===== config.mk =====
export PLATFORM = ihp-sg13g2
export DESIGN_NAME = rb_frame_sequencer
export DESIGN_NICKNAME = d
export VERILOG_FILES = /design/src/rtl/rb_frame_sequencer_pkg.sv /design/src/rtl/rb_frame_sequencer_raster.sv /design/src/rtl/rb_frame_sequencer.sv
export SDC_FILE = /design/constraint.sdc
export NUM_CORES = 1
export LEC_CHECK = 0
export ABC_CLOCK_PERIOD_IN_PS = 1800
export BUFFER_PORTS_ARGS = -buffer_cell sg13g2_buf_2
export CORE_ASPECT_RATIO = 1.2
export CORE_MARGIN = 18
export CORE_UTILIZATION = 30
export CTS_BUF_LIST = sg13g2_buf_4 sg13g2_buf_8
export CTS_CLUSTER_DIAMETER = 40
export CTS_CLUSTER_SIZE = 7
export DETAILED_ROUTE_END_ITERATION = 6
export PLACE_DENSITY_LB_ADDON = 0.15
export SYNTH_ARGS = -nofsm -noshare
export SYNTH_HDL_FRONTEND = slang
export SYNTH_HIERARCHICAL = 1
export SYNTH_SLANG_ARGS = --single-unit

===== constraint.sdc =====
create_clock -name clk -period 1.8 [get_ports clk]
set_clock_uncertainty 0.2 [all_clocks]
set_input_delay 0.18 -clock clk [delete_from_list [all_inputs] [get_ports clk]]
set_output_delay 0.18 -clock clk [all_outputs]
set_load 0.05 [all_outputs]

===== src/rtl/rb_frame_sequencer_pkg.sv =====
`default_nettype none
// ============================================================================
// Module   : rb_frame_sequencer_pkg
// Purpose  : Shared defaults, state encoding and width helper for the
//            row-buffer frame sequencer.
// Revision : 1.0 - initial release
// ============================================================================
package rb_frame_sequencer_pkg;

  // Default frame geometry: K-row window over an IMG_W x IMG_H image
  localparam int DEF_K     = 3;
  localparam int DEF_IMG_W = 8;
  localparam int DEF_IMG_H = 8;

  // Controller state encoding
  localparam logic [1:0] C_ST_IDLE   = 2'd0;
  localparam logic [1:0] C_ST_PRIME  = 2'd1;
  localparam logic [1:0] C_ST_STREAM = 2'd2;
  localparam logic [1:0] C_ST_DONE   = 2'd3;

  // Buffer-select width; a single row buffer still needs a 1-bit select port
  function automatic int sel_width(input int k);
    return (k > 2) ? $clog2(k - 1) : 1;
  endfunction

endpackage
`default_nettype wire


===== src/rtl/rb_frame_sequencer_raster.sv =====
`default_nettype none
// ============================================================================
// Module   : rb_raster_counter
// Purpose  : Raster position tracker: column, row, current row-buffer select
//            and linear pixel address, all advancing together on one beat.
// Revision : 1.0 - initial release
// ============================================================================
module rb_raster_counter #(
  parameter int IMG_W  = 8,
  parameter int K      = 3,
  parameter int COL_W  = $clog2(IMG_W),
  parameter int ROW_W  = 3,
  parameter int SEL_W  = 1,
  parameter int EMEM_W = 6
) (
  input  logic              clk,
  input  logic              rst,
  input  logic              clear,
  input  logic              advance,
  output logic [COL_W-1:0]  col,
  output logic [ROW_W-1:0]  row,
  output logic [SEL_W-1:0]  sel,
  output logic [EMEM_W-1:0] addr,
  output logic              row_end
);

  localparam logic [COL_W-1:0] C_COL_LAST = COL_W'(IMG_W - 1);
  localparam logic [SEL_W-1:0] C_SEL_LAST = SEL_W'(K - 2);

  logic [COL_W-1:0]  r_col;
  logic [ROW_W-1:0]  r_row;
  logic [SEL_W-1:0]  r_sel;
  logic [EMEM_W-1:0] r_addr;

  // Position registers; clear wins so the final beat of a frame returns to origin
  always_ff @(posedge clk or posedge rst) begin
    if (rst) begin
      r_col  <= '0;
      r_row  <= '0;
      r_sel  <= '0;
      r_addr <= '0;
    end else if (clear) begin
      r_col  <= '0;
      r_row  <= '0;
      r_sel  <= '0;
      r_addr <= '0;
    end else if (advance) begin
      r_addr <= r_addr + 1'b1;
      if (r_col == C_COL_LAST) begin
        r_col <= '0;
        r_row <= r_row + 1'b1;
        r_sel <= (r_sel == C_SEL_LAST) ? '0 : r_sel + 1'b1;
      end else begin
        r_col <= r_col + 1'b1;
      end
    end
  end

  assign col     = r_col;
  assign row     = r_row;
  assign sel     = r_sel;
  assign addr    = r_addr;
  assign row_end = (r_col == C_COL_LAST);

endmodule
`default_nettype wire


===== src/rtl/rb_frame_sequencer.sv =====
`default_nettype none
// ============================================================================
// Module   : rb_frame_sequencer
// Purpose  : Frame controller for the row-buffer BRAM datapath. Primes K-1
//            row buffers from external memory, then streams one K-row column
//            per beat while recycling the oldest buffer, with throttling.
// Revision : 1.0 - initial release
// ============================================================================
module rb_frame_sequencer
  import rb_frame_sequencer_pkg::*;
#(
  parameter  int K      = DEF_K,
  parameter  int IMG_W  = DEF_IMG_W,
  parameter  int IMG_H  = DEF_IMG_H,
  localparam int COL_W  = $clog2(IMG_W),
  localparam int ROW_W  = $clog2(IMG_H),
  localparam int SEL_W  = sel_width(K),
  localparam int EMEM_W = $clog2(IMG_W * IMG_H)
) (
  input  logic              clk,
  input  logic              rst,
  input  logic              start,
  input  logic              out_ready,
  output logic              busy,
  output logic              done,
  output logic              e_mem_en,
  output logic [EMEM_W-1:0] e_mem_addr,
  output logic              w_bram_en,
  output logic [COL_W-1:0]  w_bram_addr,
  output logic [SEL_W-1:0]  w_bram_sel,
  output logic              r_bram_en,
  output logic [COL_W-1:0]  r_bram_addr,
  output logic [SEL_W-1:0]  steer,
  output logic              steer_en,
  output logic              win_valid
);

  localparam logic [ROW_W-1:0] C_ROW_PRIME_LAST = ROW_W'(K - 2);
  localparam logic [ROW_W-1:0] C_ROW_LAST       = ROW_W'(IMG_H - 1);

  logic [1:0]        r_state;
  logic [1:0]        w_next_state;
  logic              r_win_valid;

  logic [COL_W-1:0]  w_col;
  logic [ROW_W-1:0]  w_row;
  logic [SEL_W-1:0]  w_sel;
  logic [EMEM_W-1:0] w_addr;
  logic              w_row_end;

  logic              w_prime;
  logic              w_stream_beat;
  logic              w_prime_end;
  logic              w_last_beat;
  logic              w_advance;

  assign w_prime       = (r_state == C_ST_PRIME);
  assign w_stream_beat = (r_state == C_ST_STREAM) && out_ready;
  // Last priming beat fills the final buffer; counter wrap already leaves sel=0, row=K-1
  assign w_prime_end   = w_prime && w_row_end && (w_row == C_ROW_PRIME_LAST);
  assign w_last_beat   = w_stream_beat && w_row_end && (w_row == C_ROW_LAST);
  assign w_advance     = w_prime || w_stream_beat;

  rb_raster_counter #(
    .IMG_W  (IMG_W),
    .K      (K),
    .COL_W  (COL_W),
    .ROW_W  (ROW_W),
    .SEL_W  (SEL_W),
    .EMEM_W (EMEM_W)
  ) u_raster (
    .clk     (clk),
    .rst     (rst),
    .clear   (w_last_beat),
    .advance (w_advance),
    .col     (w_col),
    .row     (w_row),
    .sel     (w_sel),
    .addr    (w_addr),
    .row_end (w_row_end)
  );

  // State register
  always_ff @(posedge clk or posedge rst) begin
    if (rst) begin
      r_state <= C_ST_IDLE;
    end else begin
      r_state <= w_next_state;
    end
  end

  // Next-state decode; start only matters in IDLE
  always_comb begin
    w_next_state = r_state;
    case (r_state)
      C_ST_IDLE:   if (start)       w_next_state = C_ST_PRIME;
      C_ST_PRIME:  if (w_prime_end) w_next_state = C_ST_STREAM;
      C_ST_STREAM: if (w_last_beat) w_next_state = C_ST_DONE;
      C_ST_DONE:                    w_next_state = C_ST_IDLE;
      default:                      w_next_state = C_ST_IDLE;
    endcase
  end

  // Output decode; out_ready gates only the streaming enables
  always_comb begin
    busy      = 1'b0;
    done      = 1'b0;
    e_mem_en  = 1'b0;
    w_bram_en = 1'b0;
    r_bram_en = 1'b0;
    steer_en  = 1'b0;
    steer     = '0;
    case (r_state)
      C_ST_PRIME: begin
        busy      = 1'b1;
        e_mem_en  = 1'b1;
        w_bram_en = 1'b1;
      end
      C_ST_STREAM: begin
        busy      = 1'b1;
        steer     = w_sel;
        e_mem_en  = out_ready;
        w_bram_en = out_ready;
        r_bram_en = out_ready;
        steer_en  = out_ready;
      end
      C_ST_DONE: begin
        busy = 1'b1;
        done = 1'b1;
      end
      default: ;
    endcase
  end

  assign e_mem_addr  = w_addr;
  assign w_bram_addr = w_col;
  assign r_bram_addr = w_col;
  assign w_bram_sel  = w_sel;

  // Window valid follows each issued stream beat by one cycle, matching BRAM read latency
  always_ff @(posedge clk or posedge rst) begin
    if (rst) begin
      r_win_valid <= 1'b0;
    end else begin
      r_win_valid <= w_stream_beat;
    end
  end

  assign win_valid = r_win_valid;

endmodule
`default_nettype wire


Yosys cells after proc, flatten, opt, wreduce, memory -nomap -nowiden
Index checks and enable logic that the tools add are counted.

$add $sub $neg: 4. Eq/ne operators: 9. Muxes and demuxes: 21. Reductions and logical operators: 12.

Operators with widths (count): 3-bit 2-to-1 mux (6); 6-bit 2-to-1 mux (2); 1-bit 2-to-1 mux (8); 2-bit one-hot mux with 4 select lines (1); 3-bit by 1-bit adder with 3-bit output (second input constant) (2); 6-bit by 1-bit adder with 6-bit output (second input constant) (1); 3-bit equality test (second input constant) (2); 2-bit 2-to-1 mux (3); 1-bit logical AND (5); 2-bit equality test (second input constant) (2); 2-bit by 1-bit inequality test with 1-bit output (second input constant) (2); 2-bit nonzero test (2); 3-bit by 1-bit equality test with 1-bit output (second input constant) (1); 3-bit AND reduction (1); 3-bit OR reduction (1); 2-bit by 1-bit equality test with 1-bit output (second input constant) (1); 2-bit zero test (1); 2-bit inequality test (second input constant) (1); 1-bit one-hot mux with 2 select lines (1); 2-bit AND reduction (1); 1-bit adder (second input constant) (1); 1-bit logical OR (1).

Register bits after elaboration: 16. Input bits: 4. Output and inout bits: 21. Word-level logic and storage cells: 52.

Longest topological paths before layout
Gate-level depths: netlist of run 1.

Depth in word-level cells: 6. Depth in mapped cells: 6. Mapped depth without buffers: 5.

By module
Netlist of run 1, hierarchy kept.

Modules (own cells, without submodules): rb_raster_counter (times used 1, cells each 57, area each 1085.0 µm²); rb_frame_sequencer (times used 1, cells each 28, area each 346.6 µm²).

Worst setup path after synthesis of run 1
No wires, ideal clock.

Path type: flip-flop to flip-flop. From: reg r_state[0]. To: reg u_raster.r_row[2], in the netlist u_raster/row[2]. Library setup time: 0.123 ns. Arrival time: 1.222 ns. Data required time: 1.477 ns. Setup slack: 0.255 ns. Cell stages (with the launch flop): 7. Buffers on the path: 1. Period minus slack after synthesis: 1.545 ns. Cells stage by stage: dfrbpq_1 > nand3b_1 > nand2_1 > buf_8 > nand4_1 > or3_1 > a21oi_1.

Longest elaborated chain between the ends: 6.

Ends and longest elaborated chain: start, declared (RTL line rb_frame_sequencer.sv:41) `logic [1:0] r_state;`; start signal, assigned (RTL line rb_frame_sequencer.sv:88) `r_state <= w_next_state;`; 2-bit equality test (RTL line rb_frame_sequencer.sv:58) `assign w_stream_beat = (r_state == C_ST_STREAM) && out_ready;`; 1-bit logical AND (RTL line rb_frame_sequencer.sv:58); 1-bit logical AND (2 in a row) (RTL line rb_frame_sequencer.sv:61) `assign w_last_beat = w_stream_beat && w_row_end && (w_row == C_ROW_LAST);`; 2-bit nonzero test (no line); 2-bit AND reduction (no line); end signal, assigned (RTL line rb_frame_sequencer_raster.sv:51) `r_row <= r_row + 1'b1;`; end, declared (RTL line rb_frame_sequencer_raster.sv:31) `logic [ROW_W-1:0] r_row;`.

Parallel ways exist; a longest one is shown, timed or not. A chain may end at the register's enable or synchronous reset.

Final worst setup path of run 1
Ends and elaborated chain as after synthesis.

==> out/qor_table.md, run 1 <==
| Step | Result | Reported |
| --- | --- | --- |
| global route | Pin count of the biggest net entering global routing | 8 |
| cts | PostCTS Resize Cnt | 0 |
| yosys | Share of the synthesized area in the top cell type | 54.8% |
| detailed routing | Length of the first detailed-routing pass in iterations | 4 |
| global route | Grt ovf | 0 |
| die | Number of placement rows | 19 |
| die | Die outline area | 11100 µm² |
| pwr | Maximum vdd drop | 7870 µV |
| final layout | Multi-input logic area | 537 µm² |
| die | Core Region | 4480 µm² |
| final layout | Fraction of layout instances using a drive strength above 1 | 26.4% |
| timing | Worst hold slack | 0.0243 ns |
| setup path | Kind of start point of the critical path | flip-flop |
| timing | Max transition margin | 86.5% |
| yosys | Cells taking the most area after synthesis | sg13g2_dfrbpq_1, sg13g2_nor2_1, sg13g2_xor2_1, sg13g2_xnor2_1, sg13g2_o21ai_1 |
| cts | Clock sink count | 16 |
| final layout | Layout-stage area growth over the synthesis result | 17.1% |
| global route | Via count of the first global-routing pass | 661 |
| cts | Worst-skew pair later-pin latency | 0.18 ns |
| timing | Count of endpoints failing hold in the final timing report | 0 |
| final layout | Total of fill cells in the finished design | 289 |
| timing | F_max | 677 MHz |
| timing | Final worst path period need | 1.48 ns |
| hold path | Classification of the worst-slack hold path | in2reg |
| timing | Max-fanout violation count | 0 |
| die | Number of top-level pins | 25 |
| die | Die height | 112 µm |
| yosys | Commonest cells in the synthesized netlist | sg13g2_dfrbpq_1, sg13g2_nor2_1, sg13g2_inv_1 |
| detailed routing | Final ANT Viol Nets | 0 |
| setup path | Endpoint type of the worst setup path | flip-flop |
| pwr | Total power after layout | 0.00177 W |
| yosys | Sequential area share after synthesis | 54.8% |
| pwr | Power Density | 1060 nW/µm² |
| cts | CTS root buffer | sg13g2_buf_4 |
| detailed routing | Wire length after detailed routing | 2.60 mm |
| place | IO buf count | 24 |
| detailed routing | Number of design-rule violations left by the first detailed-router iteration | 21 |
| timing | Final setup fails | 0 |
| yosys | Post-Syn Nets | 89 |
| final layout | Core utilization of the finished layout | 37.4% |
| yosys | Mapped Cells | 85 |
| setup path | Biggest fanout along the worst timing path | 6 |
| yosys | Netlist cell types | 19 |
| final layout | Net count of the finished layout | 116 |
| place | Routability Congestion | 0.474 |
| cts | Clock-pin slew on the worst setup and hold paths | 0.04 ns |
| final layout | Register area | 784 µm² |
| setup path | Data arrival time of the critical path | 1.33 ns |
| detailed routing | DRC viols | 0 |
| timing | Final clock period utilization by the worst path | 82.0% |
| yosys | Post-Syn Area per Cell | 16.8 µm² |
| yosys | Most instantiated library cell after synthesis | sg13g2_dfrbpq_1 |
| cts | CTS tree | built |
| yosys | Library cell occupying the most area in the post-synthesis netlist | sg13g2_dfrbpq_1 |
| yosys | Total standard cell area after synthesis | 1430 µm² |
| global route | First-pass GRT wire length | 4.15 mm |
| die | TAP cells | 0 |
| global route | Antenna violations before repair | 0 |
| die | Die extent in x | 99.1 µm |
| final layout | Area of all placed cells without fillers | 1680 µm² |
| detailed routing | Count of vias placed by the detailed router | 629 |
| timing | Worst Tran Pin Value | 0.339 ns |
| die | Starting Density | 31.9% |
| cts | Level count of the clock H-tree | 2 |
| run status | Status | finished clean |
| place | Final HPWL from detailed placement | 2.00 mm |
| yosys | Yosys warning count | 4 |
| cts | Setup repair bufs after CTS | 0 |
| timing | Number of pins exceeding their max-slew limit in the final report | 0 |
| final layout | Diodes inserted | 0 |
| yosys | Yosys reg bits | 16 |
| setup path | Data required time at the worst endpoint | 1.66 ns |
| cts | Number of clock buffers inserted by TritonCTS | 5 |
| detailed routing | Post-DR vias/cell | 5.72 |
| timing | Total negative slack for setup checks | 0 ns |
| timing | Setup repair after global routing missed its margin | false |
| run | Max-capacitance violation count | 0 |
| place | Placed cell areas | 1600 µm² |
| global route | Global router's overall resource usage | 3.65% |
| yosys | Main synth FF type | sg13g2_dfrbpq_1 |
| setup path | Category of the critical setup timing path | reg2reg |
| pwr | Leakage power total | 183 nW |
| detailed routing | Wirelength per Cell | 23.6 µm |
| cts | Clock buffer depth | 2 |
| cts | Hold-fix buffers at CTS | 0 |
area by class of cell:
cell class / count / area share (%)
Inverter: 8 / 2.60
Clock buffer: 5 / 4.33
Multi-Input combinational cell: 54 / 32.0
Timing Repair Buffer: 27 / 14.3
Sequential cell: 16 / 46.8
layer usage:
metal   vias up  global-route usage [%]  wire (µm)
Metal1      343                       -          -
Metal2      280                    8.82       1330
Metal3        6                    6.06       1250
Metal4        0                       0         22
Metal5        -                       0          0
metrics by stage:
step / setup slack, ns / std cells
floorplan: 0.255 / 85
global placement: 0.384 / 105
detailed placement: 0.346 / 105
CTS: 0.330 / 110
global route: 0.186 / 110
finish: 0.324 / 110
layout by cell type (no fill, tap or decap):
cell	count
sg13g2_xnor2_1	4
sg13g2_nor2_1	11
sg13g2_nor4_1	2
sg13g2_o21ai_1	6
sg13g2_or3_1	4
sg13g2_inv_1	8
sg13g2_or2_1	2
sg13g2_buf_4	5
sg13g2_buf_2	24
sg13g2_nand3b_1	1
sg13g2_a21oi_1	4
sg13g2_and2_1	1
sg13g2_dfrbpq_1	16
sg13g2_xor2_1	5
sg13g2_and3_1	1
sg13g2_nand3_1	2
sg13g2_nand2_1	7
sg13g2_buf_1	3
sg13g2_nand2b_1	1
sg13g2_nand4_1	3
path summary, 6_finish.rpt:
kind / startpoint / end / slack [ns] / cells past startpoint
min in group asynchronous: rst / r_state[0]$_DFFE_PP0P_ / 0.06 / 2
worst min-delay path: out_ready / win_valid$_DFF_PP0_ / 0.02 / 3
worst min register to register: u_raster/addr[5]$_DFFE_PP0P_ / u_raster/addr[5]$_DFFE_PP0P_ / 0.12 / 2
max in group asynchronous: rst / u_raster/row[2]$_DFFE_PP0P_ / 0.98 / 3
worst max-delay path: r_state[0]$_DFFE_PP0P_ / u_raster/row[2]$_DFFE_PP0P_ / 0.32 / 5
worst max register to register: r_state[0]$_DFFE_PP0P_ / u_raster/row[2]$_DFFE_PP0P_ / 0.32 / 5
state kept, by name (all words and copies together), names as in the netlist:
| register | cells |
|---|---|
| u_raster/addr | 6 |
| r_state | 2 |
| u_raster/col | 3 |
| u_raster/sel | 1 |
| u_raster/row | 3 |
| win_valid | 1 |
worst max-delay path, cell delays in order, from the launching register on:
cell	delay, ns
sg13g2_dfrbpq_1	0.21
sg13g2_nand3b_1	0.17
sg13g2_nand2_1	0.14
sg13g2_nand4_1	0.34
sg13g2_or3_1	0.22
sg13g2_a21oi_1	0.07
cells by family (layout without fill, tap and decap cells):
family	count (synthesis)	in the layout	synth area share (%)
compound gates	10	10	6.34
simple gates	35	35	22.1
buf+inv	15	40	7.73
flops	16	16	54.8
xor+xnor	9	9	9.13
power breakdown:
part           total (W)  switching, W  internal (W)
registers       0.000830      0.000112      0.000718
clock network   0.000182     0.0000806      0.000102
logic           0.000757      0.000511      0.000246
total            0.00177      0.000704       0.00107
Power figures use the tool's default switching activity.
==> run 2, diff against run 1 <==
--- a/config.mk
+++ b/config.mk
@@ -5,7 +5,7 @@
 export SDC_FILE = /design/constraint.sdc
 export NUM_CORES = 1
 export LEC_CHECK = 0
-export ABC_CLOCK_PERIOD_IN_PS = 1800
+export ABC_CLOCK_PERIOD_IN_PS = 1300
 export BUFFER_PORTS_ARGS = -buffer_cell sg13g2_buf_2
 export CORE_ASPECT_RATIO = 1.2
 export CORE_MARGIN = 18
==> constraint.sdc (replaced) <==
create_clock -name clk -period 1.3 [get_ports clk]
set_clock_uncertainty 0.2 [all_clocks]
set_input_delay 0.13 -clock clk [delete_from_list [all_inputs] [get_ports clk]]
set_output_delay 0.13 -clock clk [all_outputs]
set_load 0.05 [all_outputs]
==> out/qor_table.md, run 2 (synthesized netlist as in run 1, its figures left out) <==
| Step | Result | Reported |
| --- | --- | --- |
| die | TAP cells | 0 |
| cts | CTS root buffer | sg13g2_buf_4 |
| cts | Number of clock buffers inserted by TritonCTS | 5 |
| pwr | Logic gate share of total power | 42.9% |
| global route | First-pass GRT wire length | 4.07 mm |
| hold path | Classification of the worst-slack hold path | in2async |
| detailed routing | Length of the first detailed-routing pass in iterations | 4 |
| timing | F_max | 820 MHz |
| die | Number of top-level pins | 25 |
| setup path | Data arrival time of the critical path | 0.89 ns |
| timing | Worst hold slack | 0.0104 ns |
| timing | Number of pins exceeding their max-slew limit in the final report | 0 |
| detailed routing | Final ANT Viol Nets | 0 |
| timing | Count of endpoints failing hold in the final timing report | 0 |
| final layout | Most frequent standard cell in the layout excluding fill and tap cells | sg13g2_buf_2 |
| detailed routing | DRC viols | 0 |
| setup path | Endpoint type of the worst setup path | output port |
| detailed routing | Post-DR vias/cell | 5.34 |
| place | IO buf count | 24 |
| pwr | Switching portion of total power | 39.4% |
| setup path | Biggest fanout along the worst timing path | 5 |
| pwr | Maximum vdd drop | 12600 µV |
| pwr | Power Density | 1410 nW/µm² |
| timing | Setup repair after global routing missed its margin | false |
| final layout | Net count of the finished layout | 122 |
| global route | Grt ovf | 0 |
| global route | Antenna violations before repair | 0 |
| setup path | Kind of start point of the critical path | flip-flop |
| final layout | Diodes inserted | 0 |
| cts | CTS tree | built |
| cts | Worst-skew pair later-pin latency | 0.18 ns |
| final layout | Max reg flops | 6 |
| cts | Clock-pin slew on the worst setup and hold paths | 0.03 ns |
| detailed routing | Wire length after detailed routing | 2.61 mm |
| timing | Max transition margin | 92.4% |
| pwr | Leakage power total | 178 nW |
| final layout | Most frequent cells in the layout | sg13g2_buf_2, sg13g2_dfrbpq_1, sg13g2_nor2_1 |
| die | Number of placement rows | 19 |
| die | Die outline area | 11100 µm² |
| timing | Final worst path period need | 1.22 ns |
| detailed routing | Wirelength per Cell | 22.1 µm |
| pwr | Switching power | 0.000980 W |
| global route | Global router's overall resource usage | 3.62% |
| pwr | Total power after layout | 0.00249 W |
| timing | Final clock period utilization by the worst path | 93.9% |
| final layout | Core utilization of the finished layout | 39.3% |
| pwr | Internal Pwr Total | 0.00151 W |
| pwr | Proportion of power drawn by flip-flops and latches | 46.7% |
| die | Starting Density | 31.9% |
| timing | Max-fanout violation count | 0 |
| place | Final HPWL from detailed placement | 2.03 mm |
| detailed routing | Metal4 wirelength from detailed routing | 10 µm |
| timing | Worst Tran Pin Value | 0.191 ns |
| die | Core Region | 4480 µm² |
| final layout | Fraction of layout instances using a drive strength above 1 | 30.5% |
| timing | Final setup fails | 0 |
| setup path | Number of cell instances on the worst register-to-register path | 7 |
| final layout | Layout-stage area growth over the synthesis result | 22.9% |
| setup path | Data required time at the worst endpoint | 0.97 ns |
| die | Die extent in x | 99.1 µm |
| detailed routing | Number of design-rule violations left by the first detailed-router iteration | 42 |
| run | Max-capacitance violation count | 0 |
| setup path | Category of the critical setup timing path | reg2out |
| detailed routing | Metal3 routed wirelength | 1.27 mm |
| detailed routing | Count of vias placed by the detailed router | 630 |
| cts | Level count of the clock H-tree | 2 |
| global route | Via count of the first global-routing pass | 650 |
| detailed routing | Total routed wire length on the Metal2 layer | 1.34 mm |
| cts | Clock buffer depth | 2 |
| run status | Status | finished clean |
| pwr | Clock network power share | 10.4% |
| cts | Clock sink count | 16 |
| place | Routability Congestion | 0.474 |
| global route | Pin count of the biggest net entering global routing | 8 |
| final layout | Total of fill cells in the finished design | 291 |
| die | Die height | 112 µm |
-- run 2: path summary, 6_finish.rpt --
kind,start,end,slack [ns]
setup / recovery,r_state[0]$_DFFE_PP0P_,r_bram_en,0.08
hold / removal,rst,r_state[0]$_DFFE_PP0P_,0.01
setup reg to reg,r_state[0]$_DFFE_PP0P_,u_raster/addr[3]$_DFFE_PP0P_,0.10
hold reg to reg,u_raster/addr[5]$_DFFE_PP0P_,u_raster/addr[5]$_DFFE_PP0P_,0.12
max in group asynchronous,rst,u_raster/addr[4]$_DFFE_PP0P_,0.61
min in group clk,out_ready,win_valid$_DFF_PP0_,0.11
-- run 2: through the flow --
stage | setup WS (ns) | cell area (µm²) | cells | setup TNS (ns)
floorplan | -0.133 | 1440 | 85 | -0.628
global placement | 0.0741 | 1650 | 109 | 0
detailed placement | 0.0667 | 1650 | 109 | 0
CTS | 0.0529 | 1750 | 117 | 0
global route | 0.00911 | 1760 | 118 | 0
finish | 0.0797 | 1760 | 118 | 0
-- run 2: power groups by stage --
stage / clock network (W) / logic (W) / registers [W]
detailed placement: 0 / 0.00107 / 0.00117
global route: 0.000288 / 0.00115 / 0.00120
CTS: 0.000269 / 0.00108 / 0.00116
floorplan: 0 / 0.000613 / 0.00138
global placement: 0 / 0.00108 / 0.00116
finish: 0.000260 / 0.00107 / 0.00116
-- run 2: area by class of cell --
type | instances | area [µm²] | area share, %
Clock buffer | 5 | 72.6 | 4.12
Inverter | 8 | 43.5 | 2.47
Sequential cell | 16 | 791 | 44.9
Multi-Input combinational cell | 54 | 541 | 30.7
Clock inverter | 2 | 10.9 | 0.619
Timing Repair Buffer | 33 | 301 | 17.1
-- run 2: per-layer routing --
metal	part of all wire, %	up-vias	track usage, %
Metal1	-	354	-
Metal2	51	272	8.60
Metal3	48	4	6.13
Metal4	0.38	0	0
Metal5	0	-	0
-- run 2: critical path, stage by stage, from the launching register on --
cell and delay [ns]:
sg13g2_dfrbpq_2 0.20, sg13g2_nand3b_1 0.13, sg13g2_buf_1 0.09, sg13g2_buf_1 0.08
sg13g2_inv_1 0.06, sg13g2_buf_2 0.15
-- run 2: repair_timing --
item	CTS	global route
gates resized for setup	0	1
hold buffers	1	0
endpoints found under the setup margin	0	4
endpoints found under the hold margin	1	0
setup buffers	0	1
==> run 3, diff against run 2 <==
--- a/config.mk
+++ b/config.mk
@@ -10,11 +10,10 @@
 export CORE_ASPECT_RATIO = 1.2
 export CORE_MARGIN = 18
 export CORE_UTILIZATION = 30
-export CTS_BUF_LIST = sg13g2_buf_4 sg13g2_buf_8
+export CTS_BUF_LIST = sg13g2_buf_8
 export CTS_CLUSTER_DIAMETER = 40
 export CTS_CLUSTER_SIZE = 7
 export DETAILED_ROUTE_END_ITERATION = 6
-export PLACE_DENSITY_LB_ADDON = 0.15
 export SYNTH_ARGS = -nofsm -noshare
 export SYNTH_HDL_FRONTEND = slang
 export SYNTH_HIERARCHICAL = 1
==> out/qor_table.md, run 3 (synthesized netlist as in run 1, its figures left out) <==
| Step | Result | Reported |
| --- | --- | --- |
| run status | Status | finished clean |
| timing | Total negative slack for setup checks | 0 ns |
| timing | Worst Tran Pin Value | 0.152 ns |
| setup path | Category of the critical setup timing path | reg2reg |
| cts | CTS root buffer | sg13g2_buf_8 |
| final layout | Fraction of layout instances using a drive strength above 1 | 30.6% |
| cts | Clock buffer depth | 2 |
| timing | Max-fanout violation count | 0 |
| global route | First-pass GRT wire length | 4.15 mm |
| setup path | Endpoint type of the worst setup path | flip-flop |
| setup path | Kind of start point of the critical path | flip-flop |
| timing | Setup repair after global routing missed its margin | true |
| detailed routing | Wirelength per Cell | 23.2 µm |
| cts | Level count of the clock H-tree | 2 |
| pwr | Total power after layout | 0.00272 W |
| die | Die outline area | 11100 µm² |
| pwr | Maximum vdd drop | 8580 µV |
| die | Number of top-level pins | 25 |
| hold path | Classification of the worst-slack hold path | in2reg |
| pwr | Power Density | 1500 nW/µm² |
| setup path | Data arrival time of the critical path | 1.09 ns |
| timing | Final setup fails | 0 |
| pwr | Leakage power total | 177 nW |
| timing | Max transition margin | 93.9% |
| detailed routing | Final ANT Viol Nets | 0 |
| setup path | Data required time at the worst endpoint | 1.12 ns |
| setup path | Register-to-Register Setup Slack | 0.03 ns |
| cts | Clock sink count | 16 |
| place | Final HPWL from detailed placement | 2.06 mm |
| final layout | Diodes inserted | 0 |
| detailed routing | Count of vias placed by the detailed router | 670 |
| die | Starting Density | 31.9% |
| final layout | Layout-stage area growth over the synthesis result | 26.6% |
| timing | F_max | 790 MHz |
| cts | Worst-skew pair later-pin latency | 0.14 ns |
| detailed routing | Metal4 wirelength from detailed routing | 48 µm |
| global route | Global router's overall resource usage | 3.73% |
| setup path | Number of cell instances on the worst register-to-register path | 7 |
| cts | Clock-pin slew on the worst setup and hold paths | 0.02 ns |
| detailed routing | Wire length after detailed routing | 2.80 mm |
| setup path | First element of the critical path | r_state[0]$_DFFE_PP0P_ |
| detailed routing | Metal3 routed wirelength | 1.27 mm |
| setup path | Endpoint of the most critical setup path | u_raster/addr[0]$_DFFE_PP0P_ |
| detailed routing | Post-DR vias/cell | 5.54 |
| timing | Final clock period utilization by the worst path | 97.4% |
| global route | Pin count of the biggest net entering global routing | 9 |
| timing | Final worst path period need | 1.27 ns |
| die | Die height | 112 µm |
| detailed routing | Highest routing layer actually used | Metal4 |
| global route | Grt ovf | 0 |
| detailed routing | Length of the first detailed-routing pass in iterations | 4 |
| cts | CTS tree | built |
| global route | Via count of the first global-routing pass | 651 |
| place | Routability Congestion | 0.473 |
| final layout | Net count of the finished layout | 124 |
| setup path | Biggest fanout along the worst timing path | 7 |
| setup path | Delay of the slowest critical-path stage | 0.19 ns |
| setup path | Worst path depth | 7 |
| die | Core Region | 4480 µm² |
| timing | Number of pins exceeding their max-slew limit in the final report | 0 |
| setup path | Critical Path Most Common Cell | sg13g2_buf_1 |
| setup path | Cells along the critical path | nand3b_1 > buf_1 > buf_1 > or2_1 > inv_1 > buf_1 > nor2_1 |
| final layout | Max reg flops | 6 |
| setup path | Kind of cell adding the most delay to the critical path | buffers and inverters |
| die | Number of placement rows | 19 |
| place | IO buf count | 24 |
| setup path | Capture point of the worst reg-to-reg path | u_raster/addr[0]$_DFFE_PP0P_ |
| run | Max-capacitance violation count | 0 |
| setup path | Origin of the critical flop-to-flop path | r_state[0]$_DFFE_PP0P_ |
| cts | Hold-fix buffers at CTS | 0 |
| detailed routing | DRC viols | 0 |
| setup path | Library cell contributing the largest single delay on the critical path | sg13g2_dfrbpq_2 |
| final layout | Most frequent standard cell in the layout excluding fill and tap cells | sg13g2_buf_2 |
| global route | Antenna violations before repair | 0 |
| detailed routing | Number of design-rule violations left by the first detailed-router iteration | 30 |
| cts | Number of clock buffers inserted by TritonCTS | 5 |
| die | Die extent in x | 99.1 µm |
| setup path | Buf+Inv Stages, Crit Path | 4 |
| detailed routing | Total routed wire length on the Metal2 layer | 1.48 mm |
| die | TAP cells | 0 |
| final layout | Most frequent cells in the layout | sg13g2_buf_2, sg13g2_dfrbpq_1, sg13g2_inv_1, sg13g2_nor2_1, sg13g2_buf_1 |
| timing | Count of endpoints failing hold in the final timing report | 0 |
==> run 3: worst min path at each step <==
stage                                       from                      endpoint  slack (ns)  cells past startpoint
floorplan                                  start        r_state[0]$_DFFE_PP0P_        0.08                      2
global placement    u_raster/addr[5]$_DFFE_PP0P_  u_raster/addr[5]$_DFFE_PP0P_         0.1                      2
detailed placement  u_raster/addr[4]$_DFFE_PP0P_  u_raster/addr[4]$_DFFE_PP0P_        0.12                      2
CTS                                          rst           win_valid$_DFF_PP0_        0.05                      2
global route                                 rst           win_valid$_DFF_PP0_        0.06                      2
finish                                     start        r_state[0]$_DFFE_PP0P_        0.05                      3
==> run 3: per-stage QoR <==
stage / hold WS [ns] / util (%) / cells / cell area, µm² / setup WS, ns
floorplan: 0.0845 / - / 85 / 1440 / -0.133
global placement: 0.0988 / 36.7 / 109 / 1650 / 0.0377
detailed placement: 0.119 / 36.7 / 109 / 1650 / 0.0475
CTS: 0.0505 / 39.7 / 117 / 1780 / 0.0310
global route: 0.0579 / 40.4 / 121 / 1810 / -0.0411
finish: 0.0545 / 40.4 / 121 / 1810 / 0.0342
==> run 3: area by class of cell <==
type | count | area [µm²]
multi-input combinational | 54 | 541
clock buffer | 5 | 118
fill | 286 | 2670
clock inverter | 3 | 16.3
inverter | 8 | 43.5
timing repair buffer | 35 | 303
sequential | 16 | 791
==> run 3: worst reg2reg max path: stages (launching register included) <==
cell	delay (ns)
sg13g2_dfrbpq_2	0.19
sg13g2_nand3b_1	0.15
sg13g2_buf_1	0.10
sg13g2_buf_1	0.07
sg13g2_or2_1	0.11
sg13g2_inv_1	0.11
sg13g2_buf_1	0.15
sg13g2_nor2_1	0.06
==> run 3: metal layers <==
metal | up-vias | global-route usage [%]
Metal5 | - | 0
Metal4 | 0 | 0
Metal3 | 17 | 5.65
Metal2 | 297 | 9.70
Metal1 | 356 | -
==> run 3: where the power goes <==
group          internal (W)  switching [W]
clock network      0.000290       0.000149
registers           0.00101       0.000154
logic              0.000375       0.000746
==> run 3: repair_timing <==
item                                    4_1_cts  5_1_grt
setup buffers                                 0        4
endpoints found under the setup margin        0        6
resized for setup                             0        2
